--- config.mk ---
export PLATFORM = asap7
export DESIGN_NAME = pll_rst_supervisor
export DESIGN_NICKNAME = d
export VERILOG_FILES = /design/src/rtl/pll_rst_pkg.sv /design/src/rtl/cdc_sync_bit.sv /design/src/rtl/pll_rst_supervisor.sv
export SDC_FILE = /design/constraint.sdc
export NUM_CORES = 1
export LEC_CHECK = 0
export BUFFER_PORTS_ARGS = -buffer_cell BUFx2_ASAP7_75t_R
export CAP_MARGIN = 30
export CORE_ASPECT_RATIO = 1.2
export CORE_MARGIN = 0.75
export CORE_UTILIZATION = 30
export CORNER = BC
export DETAILED_ROUTE_END_ITERATION = 6
export PLACE_DENSITY = 0.56
export SYNTH_ARGS = -nofsm -noshare
export SYNTH_HDL_FRONTEND = slang
export SYNTH_SLANG_ARGS = --single-unit
--- constraint.sdc ---
# times in ps, capacitances in fF
create_clock -name clk_in -period 480 [get_ports clk_in]
set_input_delay 96 -clock clk_in [delete_from_list [all_inputs] [get_ports clk_in]]
set_output_delay 96 -clock clk_in [all_outputs]
set_load 1 [all_outputs]
--- src/rtl/pll_rst_pkg.sv ---
// Shared types and constants for the PLL reset supervisor.
// Latency: n/a (package).
// Backpressure: n/a (package).
package pll_rst_pkg;

  typedef enum logic [1:0] {
    PLL_RST   = 2'd0,
    WAIT_LOCK = 2'd1,
    DEBOUNCE  = 2'd2,
    RUN       = 2'd3
  } pll_sup_st_t;

  // Default timing parameters
  localparam int DEF_PLL_RST_CYCLES     = 16;
  localparam int DEF_LOCK_TIMEOUT       = 65536;
  localparam int DEF_LOCK_STABLE_CYCLES = 1024;
  localparam int DEF_MAX_RETRIES        = 3;
  localparam int DEF_SYNC_STAGES        = 2;

  // Saturation limits of the status counters
  localparam logic [3:0] RETRY_SAT = 4'd15;
  localparam logic [7:0] LOSS_SAT  = 8'd255;

  // Width of the shared state counter: enough to hold (largest period - 1)
  function automatic int cnt_width(input int a, input int b, input int c);
    int m;
    m = a;
    if (b > m) m = b;
    if (c > m) m = c;
    return (m > 1) ? $clog2(m) : 1;
  endfunction

endpackage

--- src/rtl/cdc_sync_bit.sv ---
// Single-bit multi-flop synchroniser with synchronous active-low reset.
// Latency: STAGES clk cycles from d to q.
// Backpressure: none; d is sampled every cycle.
// Ports: clk (destination clock), rst_n (sync reset, low clears chain), d (async in), q (synced out)
module cdc_sync_bit #(
  parameter int STAGES = 2
) (
  input  logic clk,
  input  logic rst_n,
  input  logic d,
  output logic q
);

  logic [STAGES-1:0] chain;

  always_ff @(posedge clk) begin
    if (!rst_n) begin
      chain <= '0;
    end else begin
      chain <= {chain[STAGES-2:0], d};
    end
  end

  assign q = chain[STAGES-1];

endmodule

--- src/rtl/pll_rst_supervisor.sv ---
// Drives PLL reset, qualifies PLL lock and sequences the system reset release.
// Latency: SYNC_STAGES+LOCK_STABLE_CYCLES+1 clk_in cycles from stable lock to sys_rst_n=1.
// Backpressure: none; lock loss or reinit_req in RUN restarts the sequence immediately.
// Ports: clk_in/rst_in (ref clock, sync active-low reset), pll_locked (async lock),
//        reinit_req (restart pulse), pll_rst, sys_rst_n, sys_ready, pll_fault,
//        retry_cnt, lock_loss_cnt (status).
module pll_rst_supervisor
  import pll_rst_pkg::*;
#(
  parameter int PLL_RST_CYCLES     = DEF_PLL_RST_CYCLES,
  parameter int LOCK_TIMEOUT       = DEF_LOCK_TIMEOUT,
  parameter int LOCK_STABLE_CYCLES = DEF_LOCK_STABLE_CYCLES,
  parameter int MAX_RETRIES        = DEF_MAX_RETRIES,
  parameter int SYNC_STAGES        = DEF_SYNC_STAGES
) (
  input  logic       clk_in,
  input  logic       rst_in,
  input  logic       pll_locked,
  input  logic       reinit_req,
  output logic       pll_rst,
  output logic       sys_rst_n,
  output logic       sys_ready,
  output logic       pll_fault,
  output logic [3:0] retry_cnt,
  output logic [7:0] lock_loss_cnt
);

  localparam int CNT_W = cnt_width(PLL_RST_CYCLES, LOCK_TIMEOUT, LOCK_STABLE_CYCLES);

  localparam logic [CNT_W-1:0] CNT_ONE     = CNT_W'(1);
  localparam logic [CNT_W-1:0] RST_LAST    = CNT_W'(PLL_RST_CYCLES - 1);
  localparam logic [CNT_W-1:0] TO_LAST     = CNT_W'(LOCK_TIMEOUT - 1);
  localparam logic [CNT_W-1:0] STABLE_LAST = CNT_W'(LOCK_STABLE_CYCLES - 1);
  localparam logic [3:0]       RETRY_LIM   = 4'(MAX_RETRIES);

  logic             lock_s;
  pll_sup_st_t      st, st_nxt;
  logic [CNT_W-1:0] cnt, cnt_nxt;
  logic [3:0]       retry_nxt;
  logic [7:0]       loss_nxt;
  logic             fault_nxt;

  cdc_sync_bit #(
    .STAGES (SYNC_STAGES)
  ) u_lock_sync (
    .clk   (clk_in),
    .rst_n (rst_in),
    .d     (pll_locked),
    .q     (lock_s)
  );

  always_comb begin
    st_nxt    = st;
    cnt_nxt   = cnt;
    retry_nxt = retry_cnt;
    loss_nxt  = lock_loss_cnt;
    fault_nxt = pll_fault;

    case (st)
      PLL_RST: begin
        if (cnt == RST_LAST) begin
          st_nxt  = WAIT_LOCK;
          cnt_nxt = '0;
        end else begin
          cnt_nxt = cnt + CNT_ONE;
        end
      end

      WAIT_LOCK: begin
        // A lock seen on the timeout cycle wins: no point re-pulsing a PLL that just locked
        if (lock_s) begin
          st_nxt  = DEBOUNCE;
          cnt_nxt = '0;
        end else if (cnt == TO_LAST) begin
          st_nxt  = PLL_RST;
          cnt_nxt = '0;
          if (retry_cnt != RETRY_SAT) retry_nxt = retry_cnt + 4'd1;
        end else begin
          cnt_nxt = cnt + CNT_ONE;
        end
      end

      DEBOUNCE: begin
        // A lock glitch restarts the wait but is not a timeout, so no retry is charged
        if (!lock_s) begin
          st_nxt  = WAIT_LOCK;
          cnt_nxt = '0;
        end else if (cnt == STABLE_LAST) begin
          st_nxt    = RUN;
          cnt_nxt   = '0;
          retry_nxt = 4'd0;
        end else begin
          cnt_nxt = cnt + CNT_ONE;
        end
      end

      RUN: begin
        // Lock loss takes priority over a simultaneous reinit so it is always counted
        if (!lock_s) begin
          st_nxt  = PLL_RST;
          cnt_nxt = '0;
          if (lock_loss_cnt != LOSS_SAT) loss_nxt = lock_loss_cnt + 8'd1;
        end else if (reinit_req) begin
          st_nxt  = PLL_RST;
          cnt_nxt = '0;
        end
      end

      default: begin
        st_nxt  = PLL_RST;
        cnt_nxt = '0;
      end
    endcase

    // Sticky: only rst_in clears it, retries keep going regardless
    if (retry_nxt >= RETRY_LIM) fault_nxt = 1'b1;
  end

  // Outputs are decoded from the next state so they change on the same edge as the state
  always_ff @(posedge clk_in) begin
    if (!rst_in) begin
      st            <= PLL_RST;
      cnt           <= '0;
      pll_rst       <= 1'b1;
      sys_rst_n     <= 1'b0;
      sys_ready     <= 1'b0;
      pll_fault     <= 1'b0;
      retry_cnt     <= 4'd0;
      lock_loss_cnt <= 8'd0;
    end else begin
      st            <= st_nxt;
      cnt           <= cnt_nxt;
      pll_rst       <= (st_nxt == PLL_RST);
      sys_rst_n     <= (st_nxt == RUN);
      sys_ready     <= (st_nxt == RUN);
      pll_fault     <= fault_nxt;
      retry_cnt     <= retry_nxt;
      lock_loss_cnt <= loss_nxt;
    end
  end

endmodule

# Yosys cells after proc, flatten, opt, wreduce, memory -nomap -nowiden
# Index checks and enable logic that the tools add are counted.
dict set report op_classes {
  n_addsub 3
  n_mul 0
  div_mod_pow 0
  order_cmp 1
  n_eq_ne 10
  shifts 0
  n_mux 22
  bitwise_logic 1
  reduce_logical 3
}
# cell n
set ops {}
lappend ops {{16-bit 2-to-1 mux} 7}
lappend ops {{16-bit one-hot mux with 4 select lines} 1}
lappend ops {{4-bit 2-to-1 mux} 5}
lappend ops {{16-bit by 1-bit adder with 16-bit output, second input constant} 1}
lappend ops {{16-bit by 10-bit == test with 1-bit output, second input constant} 1}
lappend ops {{16-bit == test, second input constant} 1}
lappend ops {{16-bit by 4-bit == test with 1-bit output, second input constant} 1}
lappend ops {{2-bit 2-to-1 mux} 7}
lappend ops {{8-bit by 1-bit adder with 8-bit output, second input constant} 1}
lappend ops {{8-bit != test, second input constant} 1}
lappend ops {{2-bit one-hot mux with 4 select lines} 1}
lappend ops {{4-bit one-hot mux with 2 select lines} 1}
lappend ops {{2-bit == test, second input constant} 3}
lappend ops {{4-bit by 1-bit adder with 4-bit output, second input constant} 1}
lappend ops {{4-bit by 2-bit greater-or-equal comparator with 1-bit output, second input constant} 1}
lappend ops {{2-bit zero test} 2}
lappend ops {{4-bit != test, second input constant} 1}
lappend ops {{3-bit != test, second input constant} 1}
lappend ops {{3-bit AND reduction} 1}
lappend ops {{2-bit by 1-bit == test with 1-bit output, second input constant} 1}
lappend ops {{1-bit NOT} 1}
dict set report totals {
  ff_bits 35
  latchBits 0
  ram_bits 0
  romBits 0
  in_bits 4
  output_inout_bits 16
  word_cells 48
  mem_count 0
}

# Logic depth before layout (Yosys ltp)
# Gate-level depths: netlist of the first run.
dict set report depth {
  depth_word 6
  depth_mapped 8
  ltp_nobuf 6
}

# Cells and area by module
# From an unflattened synthesis of the first run, not the netlist that was laid out.
dict set report hier_totals {
  hier_cells 203
  area_unflattened_um2 25.909
}
# mod n_inst cells_each area_each_um2 seq_area_each_um2
set by_module_without_submodules {}
lappend by_module_without_submodules {pll_rst_supervisor 1 197 24.932 9.623}
lappend by_module_without_submodules {cdc_sync_bit 1 6 0.977 0.583}

# Worst setup path before layout of the first run
# Ideal clock, no wire load.
dict set report synth_timing {
  kind {in2reg}
  from {in reinit_req}
  to {reg cnt[14]}
  setup_time_ps 14.9
  arrival_time_ps 233.8
  required_ps 465.1
  path_slack_ps 231.3
  stages 7
  path_buffers 1
  cell_sequence {NOR2x1 > AO21x1 > BUFx3 > OR3x1 > OR3x1 > XOR2x2 > AND2x4}
}
dict set report synth_between {
  elab_chain_cells 1
}
# element line
set synth_rtl {}
lappend synth_rtl {{start, declared} pll_rst_supervisor.sv:19} ;# input logic reinit_req,
lappend synth_rtl {{3-bit != test (no line)} --}
lappend synth_rtl {{end signal, assigned} pll_rst_supervisor.sv:132} ;# cnt <= cnt_nxt;
lappend synth_rtl {{end, declared} pll_rst_supervisor.sv:38} ;# logic [CNT_W-1:0] cnt, cnt_nxt;
# No other way between the ends.
# A chain may end at the register's enable or synchronous reset.

# Worst setup path after layout of the first run
dict set report layout_timing {
  from {reg cnt[0]}
  to {reg cnt[5]}
}
dict set report layout_between {
  elab_chain_cells 4
  elab_cells_between_ends 10
  classes_between {1 x add/sub; 3 x eq/ne; 6 x mux}
}
# element line
set layout_rtl {}
lappend layout_rtl {{16-bit by 1-bit adder with 16-bit output (tied with other cells)} {pll_rst_supervisor.sv:65, pll_rst_supervisor.sv:79, pll_rst_supervisor.sv:93}}
lappend layout_rtl {{16-bit 2-to-1 mux (on tied branches)} {pll_rst_supervisor.sv:88, pll_rst_supervisor.sv:74}}
lappend layout_rtl {{16-bit 2-to-1 mux (on tied branches)} {pll_rst_supervisor.sv:85, pll_rst_supervisor.sv:71}}
lappend layout_rtl {{16-bit one-hot mux with 4 select lines *} pll_rst_supervisor.sv:59} ;# case (st)
# Mark *: on every way between the ends. The rest lies on a longest branch, timed or not.

==> results of run 1 <==
==> final timing paths <==
path	end	slack, ps
setup / recovery	cnt[5]$_SDFFE_PN0P_	232
hold / removal	u_lock_sync.chain[1]$_SDFF_PN0_	42
setup reg to reg	cnt[5]$_SDFFE_PN0P_	232
hold reg to reg	u_lock_sync.chain[1]$_SDFF_PN0_	42
==> sequential cells by signal, summed over array words and instances, names as in the netlist <==
signal / cells
pll_fault: 1
sys_ready: 1
u_lock_sync.chain: 2
st: 2
retry_cnt: 4
pll_rst: 1
lock_loss_cnt: 8
cnt: 16
==> cell families after synthesis <==
group	after synthesis	synth area share, %
AO/OA/AOI/OAI	27	12.53
XOR/XNOR	9	5.742
buffers and inverters	30	6.381
flip-flops	35	40.60
AND/OR/NAND/NOR	90	34.74
==> worst max-delay path, cell delays in order, from the launching register on <==
cell      delay (ps)
DFFHQNx1          49
OR4x1             40
OR4x1             34
OA21x2            22
OA21x2            19
OA211x2           39
OA211x2           40
==> metrics by stage <==
step	instance area [um2]	hold WS [ps]	worst slack (ps)	total power [mW]	utilization, %
floorplan	25.14	41.29	231.3	0.1206	-
global route	28.69	43.54	227.5	0.1852	35.50
global placement	28.02	41.58	206.8	0.1210	34.67
finish	28.69	42.24	232.0	0.1805	35.50
detailed placement	28.02	42.13	205.4	0.1210	34.67
CTS	28.69	42.68	235.6	0.1815	35.50
==> cell usage in the layout, fill, tap and decap left out <==
cell,instances
AND4x1,7
INVx1,23
OAI22x1,1
OA21x2,5
NOR2x1,6
OAI21x1,9
AND2x2,10
AO22x1,1
BUFx4f,2
NOR3x1,2
OR5x1,2
NAND2x1,11
OA211x2,5
AND3x2,4
AND2x4,6
XNOR2x2,2
BUFx2,25
AOI21x1,1
DFFHQNx1,35
AO21x1,3
OR4x1,10
XOR2x2,7
OR3x1,14
OR2x2,7
AOI211x1,2
AND3x1,11
==> where the power goes <==
part | total, mW | switching [mW] | internal [mW]
Sequential | 0.111 | 0.00104 | 0.110
Clock | 0.0641 | 0.0374 | 0.0267
Combinational | 0.00542 | 0.00303 | 0.00238
==> area by class of cell <==
cell class / count / area, um2 / area share (%)
multi-input combinational: 126 / 13.33 / 46.44
clock buffer: 8 / 0.6707 / 2.337
tap: 72 / 2.100 / 7.317
timing repair buffer: 19 / 1.385 / 4.827
inverter: 23 / 1.006 / 3.506
sequential: 35 / 10.21 / 35.57
==> per-layer routing <==
layer,global-route usage [%],up-vias
M3,9.304,59
M7,0,-
M2,9.216,846
M1,-,687
M5,1.611,0
M4,1.639,18
M6,0,0
==> results.md, run 1 <==
- Root Buffer: BUFx2
- Top-area cell type share of the netlist area: between 40% and 50%
- Clk sinks: 35
- Netlist cell types: 27
- Fmax: 4032 MHz
- Synth Flop Type: DFFHQNx1
- CTS tree: done
- Layout area overhead: 14.15%
- Crit end category: flop
- Die Ht: between 10 and 15 um
- GRT Util Overall: under 10%
- Vias: 1610
- Asr flop ratio synth: 0%
- Worst hold start: u_lock_sync.chain[0]$_SDFF_PN0_
- Seq cells post-synth: 35
- Routed wire length: 393 um
- Wire length on M4: about 17 um
- Crit Path Max Fanout: 15
- Row Count: 36
- Htree depth: 2
- Sum Neg Setup Slack: 0 ps
- # DRC: 0
- Final antenna-violating net count: 0
- Max-cap violation count: 0
- Worst-Margin Slew: 59.30 ps
- Rel. slew slack: around four fifths
- Routed WL per cell: 1.389 um
- Non-Filler Instances: roughly 280
- M3 wire length: about 200 um
- Reg clk slew, reported paths: 23 ps
- Vias/cell: 5.689
- Antenna Cells: 0
- Hold path cells: 2
- Cell Pwr Density: 6292 nW/um2
- Path depth of the worst reg2reg path: 6
- Maximum vdd drop: about 1.2 mV
- Largest net degree at the start of global routing: 21
- Critical path arrival: 286 ps
- Syn_area_per_cell: 0.1316 um2
- Seq/Total Area, Yosys: 40.60%
- Vias in the first global route: 1558
- Worst setup SP type: flop
- Top sig layer: M5
- Run status: completed
- Top-count cell post-synth: DFFHQNx1
- CTS Buf Count: 5
- Largest cells by area after synthesis: DFFHQNx1 (41%), OR3x1 (4.9%), XOR2x2 (4.5%)
- Area leader, netlist: DFFHQNx1
- Overflow left after global routing: 0
- Final setup viols: 0
- Fraction of layout cells with a size suffix above 1: 34.60%
- Detailed Place HPWL: 294.2 um
- RSZ-0062 raised after global routing: no
- Leak: roughly 18 nW
- Fin. Hold Viols: 0
- Postcts setup bufs: 0
- Die width: 9.855 um
- WL M2: about 160 um
- Core area: a little over 80 um2
- Die area: 113.6 um2
- Clock tree buffer depth: 2
- Clock latency on the worst-skew pair: 38 ps
- WS Path Type: reg2reg
- Nets: about 210
- Mapped Cells: about 190
- Global-route wire length before repair: about 670 um
- 1st-iter DRT viols: 17
- Number of gates resized after CTS: 0
- RR Startpoint: cnt[0]$_SDFFE_PN0P_
- Commonest cells post-synth: DFFHQNx1 (35), INVx1 (23), OR3x1 (14)
- Iteration count of the initial detailed-routing pass: 2
- Global placement routability congestion: 0.4921
- Period minus WS final: between 200 and 250 ps
- Final period utilization: about half
- Initial Utilization: between 30% and 40%
- Worst Hold Class: reg2reg
- Io pins: 20
- Dpl cells: 275
- Yosys warnings: 1
- Synthesized area: ~25 um2
- CP Data Required Time: a little over 500 ps
- Syn Nets: just under 200
- IO Port Bufs: 19
- CP Launch Point: cnt[0]$_SDFFE_PN0P_
- Layout Skew: around 3.0 ps
- Fillers: 404
- Slew Limit Fails: 0
- CTS Hold Buffers Added: 0
Note: power is estimated with default switching activity, not from simulation.
==> inputs of run 2 (changes only) <==
ABC_AREA = 1   (was unset)
clock period = 240 ps   (was 480 ps; I/O delays follow)
==> run 2 against run 1 <==
Final cell count is 22% higher. Clock-buffer cell count is 1 lower. Cell area is 22% higher. Global-route usage is 0.13 points higher. Flip-flop and latch count stayed put. Via count is 13% higher. Core utilization is 0.17 points lower. Sequential share of layout area is 6.4 points lower. Combinational power grew to 3.7 times the previous value. Critical path type unchanged. Largest power group unchanged. Highest routed layer unchanged.
==> results.md, run 2 <==
- Run status: completed
- CP top delay family: simple AND/OR/NAND/NOR gates
- Max-cap violation count: 0 (unchanged)
- 1st-iter DRT viols: 33 (+16)
- Routed wire length: 461 um (+17%)
- Clk sinks: 35 (unchanged)
- Die Ht: 12.57 um (+9.1%)
- CP cell instances: NOR2x2 -> NAND3x1 -> NOR2x2 -> AO21x1 -> AOI21x1 -> OAI21x1 -> BUFx6f -> NOR3x1
- Global-route wire length before repair: 807 um (+21%)
- Seq cells post-synth: 35 (unchanged)
- Overflow left after global routing: 0 (unchanged)
- CP max-delay cell: DFFHQNx1
- CP dominant cell by count: NOR2x2
- Iteration count of the initial detailed-routing pass: 2 (unchanged)
- Global placement routability congestion: 0.5180 (+5.3%)
- Layout Skew: 2.635 ps (-0.3375 ps)
- Crit Path Max Fanout: 15 (unchanged)
- WS Path Type: reg2reg
- Fin. Hold Viols: 0 (unchanged)
- Core area: 99.14 um2 (+23%)
- Row Count: 40 (+11%)
- Commonest cells post-synth: DFFHQNx1 (35), INVx1 (33), NAND2x1 (24), NOR2x1 (24)
- CTS Hold Buffers Added: 0 (unchanged)
- Slew Limit Fails: 0 (unchanged)
- CP bufs+invs: 1 (+1)
- GRT Util Overall: 4.617% (+0.13 points)
- Asr flop ratio synth: 0% (unchanged)
- Nets: 268 (+25%)
- Non-Filler Instances: 345 (+22%)
- CP Launch Point: cnt[4]$_SDFFE_PN0P_
- Htree depth: 2 (unchanged)
- Worst setup SP type: flop
- Reg-to-reg slack, setup: 35 ps (-197 ps)
- Die width: 10.73 um (+8.8%)
- Commonest cells after routing, fill and taps aside: DFFHQNx1 (35), INVx1 (33), NOR2x1 (24), NAND2x1 (24), BUFx2 (19)
- Largest net degree at the start of global routing: 16 (-24%)
- Dpl cells: 337 (+23%)
- Seq pwr share: 54.0% (-7.5 points)
- Sum Neg Setup Slack: 0 ps (unchanged)
- Max reg flops: 16 (unchanged)
- Postcts setup bufs: 0 (unchanged)
- Clock tree buffer depth: 2 (unchanged)
- Finished Core Util: 35.32% (-0.17 points)
- Switching pwr: 0.09484 mW (+130%)
- M3 wire length: 237 um (+17%)
- Top-count cell post-synth: DFFHQNx1
- Vias/cell: 5.287 (-7.1%)
- Netlist cell types: 31 (+15%)
- Area leader, netlist: DFFHQNx1
- Final antenna-violating net count: 0 (unchanged)
- Switch share: 22.93% (-0.037 points)
- Reg clk slew, reported paths: 18 ps (-4 ps)
- RSZ-0062 raised after global routing: no
- Commonest non-fill, non-tap cell in the layout: DFFHQNx1
- Critical path arrival: 236 ps (-50 ps)
- Number of gates resized after CTS: 0 (unchanged)
- Final hold slack: 16.09 ps (-26.15 ps)
- Rel. slew slack: 78.04% (-3.4 points)
- Wire length on M4: 23 um (+35%)
- Syn_area_per_cell: 0.1282 um2 (-2.6%)
- Worst Hold Class: in2reg
- Clock Power Share: 41.1% (+5.6 points)
- Synthesized area: 30.65 um2 (+22%)
- WL M2: 193 um (+21%)
- Vias: 1824 (+13%)
- Routed WL per cell: 1.336 um (-3.8%)
- IO Port Bufs: 19 (unchanged)
- FF-to-FF End: cnt[8]$_SDFFE_PN0P_
- Detailed Place HPWL: 360.9 um (+23%)
- Internal: 0.3187 mW (+130%)
- Syn Nets: 243 (+25%)
- Largest registers: cnt (16), lock_loss_cnt (8), retry_cnt (4)
- Leak: 21.30 nW (+19%)
- Initial Utilization: 30.91% (-0.18 points)
- Die area: 134.8 um2 (+19%)
- Fmax: 4890 MHz (+21%)
- Top-area cell type share of the netlist area: 33.30% (-7.3 points)
- Layout area overhead: 14.27%
- Cell Pwr Density: 11810 nW/um2 (+88%)
- Largest cells by area after synthesis: DFFHQNx1 (33%), NOR2x2 (8.6%), AOI21x1 (6.9%)
- Fraction of layout cells with a size suffix above 1: 33.58% (-1.0 points)
- Period minus WS final: 204.5 ps (-43.47 ps)
- Crit end category: flop
- Worst-Margin Slew: 70.28 ps (+10.97 ps)
- CP Depth: 8 (+2)
- Mapped Cells: 239 (+25%)
- Antenna Cells: 0 (unchanged)
- CTS tree: done
- Io pins: 20 (unchanged)
- Combinational power share: 4.9% (+1.9 points)
- Total power: 0.4136 mW (+130%)
- Top reg by flops: cnt
- CP Data Required Time: 271 ps (-247 ps)
- Final period utilization: 85.22% (+34 points)
- Path depth of the worst reg2reg path: 8 (+2)
- Root Buffer: BUFx4
- Crit path to: cnt[8]$_SDFFE_PN0P_
- Yosys warnings: 1 (unchanged)
- # DRC: 0 (unchanged)
- Clock latency on the worst-skew pair: 42 ps (+4 ps)
- Vias in the first global route: 1851 (+19%)
- Seq/Total Area, Yosys: 33.30% (-7.3 points)
- CTS Buf Count: 5 (unchanged)
- Final setup viols: 0 (unchanged)
- Synth Flop Type: DFFHQNx1
- RR Startpoint: cnt[4]$_SDFFE_PN0P_
- Crit-path max cell delay: 51 ps (+2 ps)
- Maximum vdd drop: 3.624 mV (+200%)
run 2: cell types whose count changed after synthesis, moves of 5 or more:
| cell | before | now |
|---|---|---|
| OR2x2 | 7 | 1 |
| NOR2x1 | 6 | 24 |
| AOI21x1 | 1 | 18 |
| INVx1 | 23 | 33 |
| NAND2x1 | 11 | 24 |
| AO21x1 | 3 | 9 |
| AND4x1 | 7 | 1 |
| OA211x2 | 5 | 0 |
| NAND3x1 | 0 | 6 |
| AND2x4 | 6 | 0 |
| OR4x1 | 10 | 1 |
| NOR2x2 | 0 | 18 |
| OR3x1 | 14 | 0 |
run 2: metal layers:
layer  GRT usage, %  up-vias  part of all wire [%]
M1                -      795                     -
M2            9.964      969                    42
M3            9.628       48                    51
M4            1.897       12                   5.0
M5           0.9119        0                   1.5
M6                0        0                     0
M7                0        -                     0
run 2: cell families after synthesis:
kind of cell / synth area share, %
AND/OR/NAND/NOR: 36.68
AO/OA/AOI/OAI: 16.37
buffers and inverters: 8.373
flip-flops: 33.30
XOR/XNOR: 5.281
run 2: final cells by class:
type | count | area (um2)
clock buffers | 7 | 0.8602
flip-flops and latches | 35 | 10.21
multi-input cells | 160 | 17.88
inverters | 38 | 1.793
well taps | 80 | 2.333
clock inverters | 1 | 0.07290
fillers | 496 | 64.12
repair buffers | 24 | 1.881
run 2: worst min-delay path by stage:
stage	startpoint	end	slack, ps	cells past startpoint
finish	pll_locked	u_lock_sync.chain[0]$_SDFF_PN0_	16	2
global route	pll_locked	u_lock_sync.chain[0]$_SDFF_PN0_	14	2
CTS	pll_locked	u_lock_sync.chain[0]$_SDFF_PN0_	16	2
detailed placement	u_lock_sync.chain[0]$_SDFF_PN0_	u_lock_sync.chain[1]$_SDFF_PN0_	34	1
global placement	u_lock_sync.chain[0]$_SDFF_PN0_	u_lock_sync.chain[1]$_SDFF_PN0_	33	1
floorplan	u_lock_sync.chain[0]$_SDFF_PN0_	u_lock_sync.chain[1]$_SDFF_PN0_	33	1
run 2: power groups by stage:
stage	clock [mW]	sequential, mW	combinational (mW)
floorplan	0	0.231	0.0187
global placement	0	0.232	0.0204
detailed placement	0	0.232	0.0204
CTS	0.172	0.224	0.0204
global route	0.180	0.223	0.0211
finish	0.170	0.223	0.0201
run 2: metrics by stage:
stage / instance area, um2 / worst slack (ps)
6_report: 35.02 / 35.48
3_3_place_gp: 34.09 / 37.32
3_5_place_dp: 34.09 / 32.72
2_1_floorplan: 30.65 / 33.40
5_1_grt: 35.02 / 27.84
4_1_cts: 35.02 / 36.33
run 2: worst reg2reg max path, stage delays in order, from the launching register on:
cell and delay [ps]:
DFFHQNx1 51, NOR2x2 21, NAND3x1 20, NOR2x2 13, AO21x1 22, AOI21x1 16, OAI21x1 11, BUFx6f 24
NOR3x1 16
==> inputs of run 3 (changes only) <==
CORE_ASPECT_RATIO = 0.5   (was 1.2)
==> run 3 against run 2 <==
Core utilization fell by 1.2 points. Die area rose by 1.3%. Clock-buffer cell count did not move. Worst setup slack got worse by 0.75 ps. Critical path depth did not move. Largest cell class unchanged. Highest routed layer unchanged.
==> results.md, run 3 (same netlist as run 2, synthesis figures left out) <==
- Nets: 267 (-0.37%)
- Initial Utilization: 30.62% (-0.29 points)
- Register area: 10.21 um2 (unchanged)
- Max-cap violation count: 0 (unchanged)
- IO Port Bufs: 19 (unchanged)
- Global-route wire length before repair: 804 um (-0.37%)
- Area of the multi-input gates: 17.88 um2 (unchanged)
- M2 usage: 10.04% (+0.073 points)
- Fillers: 476 (-4.0%)
- Row Count: 26 (-35%)
- Commonest non-fill, non-tap cell in the layout: DFFHQNx1
- Leak: 21.15 nW (-0.74%)
- Global Route M3 Usage: 8.805% (-0.82 points)
- Postcts setup bufs: 0 (unchanged)
- Io pins: 20 (unchanged)
- RSZ-0062 raised after global routing: no
- Global routing's busiest layer: M2
- Commonest cells after routing, fill and taps aside: DFFHQNx1 (35), INVx1 (33), NOR2x1 (24), NAND2x1 (24), BUFx2 (19)
- Iteration count of the initial detailed-routing pass: 2 (unchanged)
- Die area: 136.6 um2 (+1.3%)
- Critical path arrival: 236 ps (about the same)
- Routed wire length: 455 um (-1.3%)
- Reg-to-reg slack, setup: 35 ps (about the same)
- Layout Skew: 2.624 ps (-0.01160 ps)
- Overflow left after global routing: 0 (unchanged)
- Antenna Cells: 0 (unchanged)
- Vias: 1815 (-0.49%)
- Slew Limit Fails: 0 (unchanged)
- Worst-Margin Slew: 69.43 ps (-0.8485 ps)
- Top reg by flops: cnt
- Worst Hold Class: in2reg
- Routed WL per cell: 1.440 um (+7.8%)
- Rel. slew slack: 78.30% (+0.27 points)
- CTS tree: done
- CP Launch Point: cnt[0]$_SDFFE_PN0P_
- Vias in the first global route: 1844 (-0.38%)
- Cell Pwr Density: 12100 nW/um2 (+2.4%)
- Run status: completed
- Clock latency on the worst-skew pair: 42 ps (about the same)
- Reg clk slew, reported paths: 18 ps (about the same)
- Die Ht: 8.647 um (-31%)
- CTS Buf Count: 5 (unchanged)
- Detailed Place HPWL: 362 um (+0.30%)
- Final period utilization: 85.53% (+0.31 points)
- RR Startpoint: cnt[0]$_SDFFE_PN0P_
- Fmax: 4872 MHz (-0.37%)
- Fraction of layout cells with a size suffix above 1: 33.33% (-0.25 points)
- M4 GRT Util: 1.873% (-0.024 points)
- Number of gates resized after CTS: 0 (unchanged)
- Total power: 0.4127 mW (-0.23%)
- # DRC: 0 (unchanged)
- CP Data Required Time: 271 ps (about the same)
- Maximum vdd drop: 2.390 mV (-34%)
- Worst setup SP type: flop
- Fin. Hold Viols: 0 (unchanged)
- Sum Neg Setup Slack: 0 ps (unchanged)
- Period minus WS final: 205.3 ps (+0.7498 ps)
- Htree depth: 2 (unchanged)
- Largest net degree at the start of global routing: 16 (unchanged)
- Crit Path Max Fanout: 15 (unchanged)
- Layout area overhead: 11.32%
- Clk sinks: 35 (unchanged)
- WS Path Type: reg2reg
- Final antenna-violating net count: 0 (unchanged)
- Global placement routability congestion: 0.5116 (-1.2%)
- CTS Hold Buffers Added: 0 (unchanged)
- Core area: 100.1 um2 (+0.94%)
- Final setup viols: 0 (unchanged)
- Vias/cell: 5.744 (+8.6%)
- Max reg flops: 16 (unchanged)
- Largest registers: cnt (16), lock_loss_cnt (8), retry_cnt (4)
- GRT Util Overall: 4.585% (-0.033 points)
- Root Buffer: BUFx4
- Clock tree buffer depth: 2 (unchanged)
- Crit end category: flop
- Worst hold start: pll_locked
- Die width: 15.79 um (+47%)
- 1st-iter DRT viols: 20 (-39%)
==> run 3: cell types whose count changed in the layout (fill, tap and decap cells not counted) <==
cell   before  now
BUFx3       4    3
==> run 3: final cells by class <==
class / instances / area share [%]
multi-input cells: 160 / 52.39
clock buffers: 7 / 2.521
flip-flops and latches: 35 / 29.91
clock inverters: 1 / 0.2137
inverters: 38 / 5.256
repair buffers: 23 / 5.256
well taps: 52 / 4.444
==> run 3: worst paths after layout <==
path                                           to  depth (start not counted)
hold / removal    u_lock_sync.chain[0]$_SDFF_PN0_                          2
setup reg to reg              cnt[8]$_SDFFE_PN0P_                          8
hold reg to reg   u_lock_sync.chain[1]$_SDFF_PN0_                          1
setup / recovery              cnt[8]$_SDFFE_PN0P_                          8
==> run 3: layer usage <==
metal  share of wire (%)  routed length [um]
M7                     0                   0
M4                   5.7                  26
M3                    47                 216
M6                     0                   0
M5                   3.5                  16
M2                    43                 195
==> run 3: worst max-delay path, cell delays in order (launching register included) <==
cell      delay (ps)
DFFHQNx1          52
NOR2x2            17
NAND2x2           18
NOR2x2            18
NAND2x2           18
AO21x2            20
OAI21x1            8
BUFx6f            24
NOR3x1            11
==> run 3: report_power, final <==
group | total (mW) | internal [mW] | switching (mW)
sequential | 0.223 | 0.221 | 0.00236
combinational | 0.0202 | 0.00764 | 0.0125
clock | 0.169 | 0.0900 | 0.0790
==> run 3: stage by stage <==
step	cells	utilization, %	cell area, um2	hold WS [ps]	setup WS [ps]
after floorplan	239	-	30.65	32.84	33.40
after global placement	308	33.16	33.18	33.22	32.68
after detailed placement	308	33.16	33.18	33.32	31.12
after CTS	316	34.09	34.12	16.06	36.52
after global routing	316	34.09	34.12	14.86	22.96
final	316	34.09	34.12	17.45	34.73
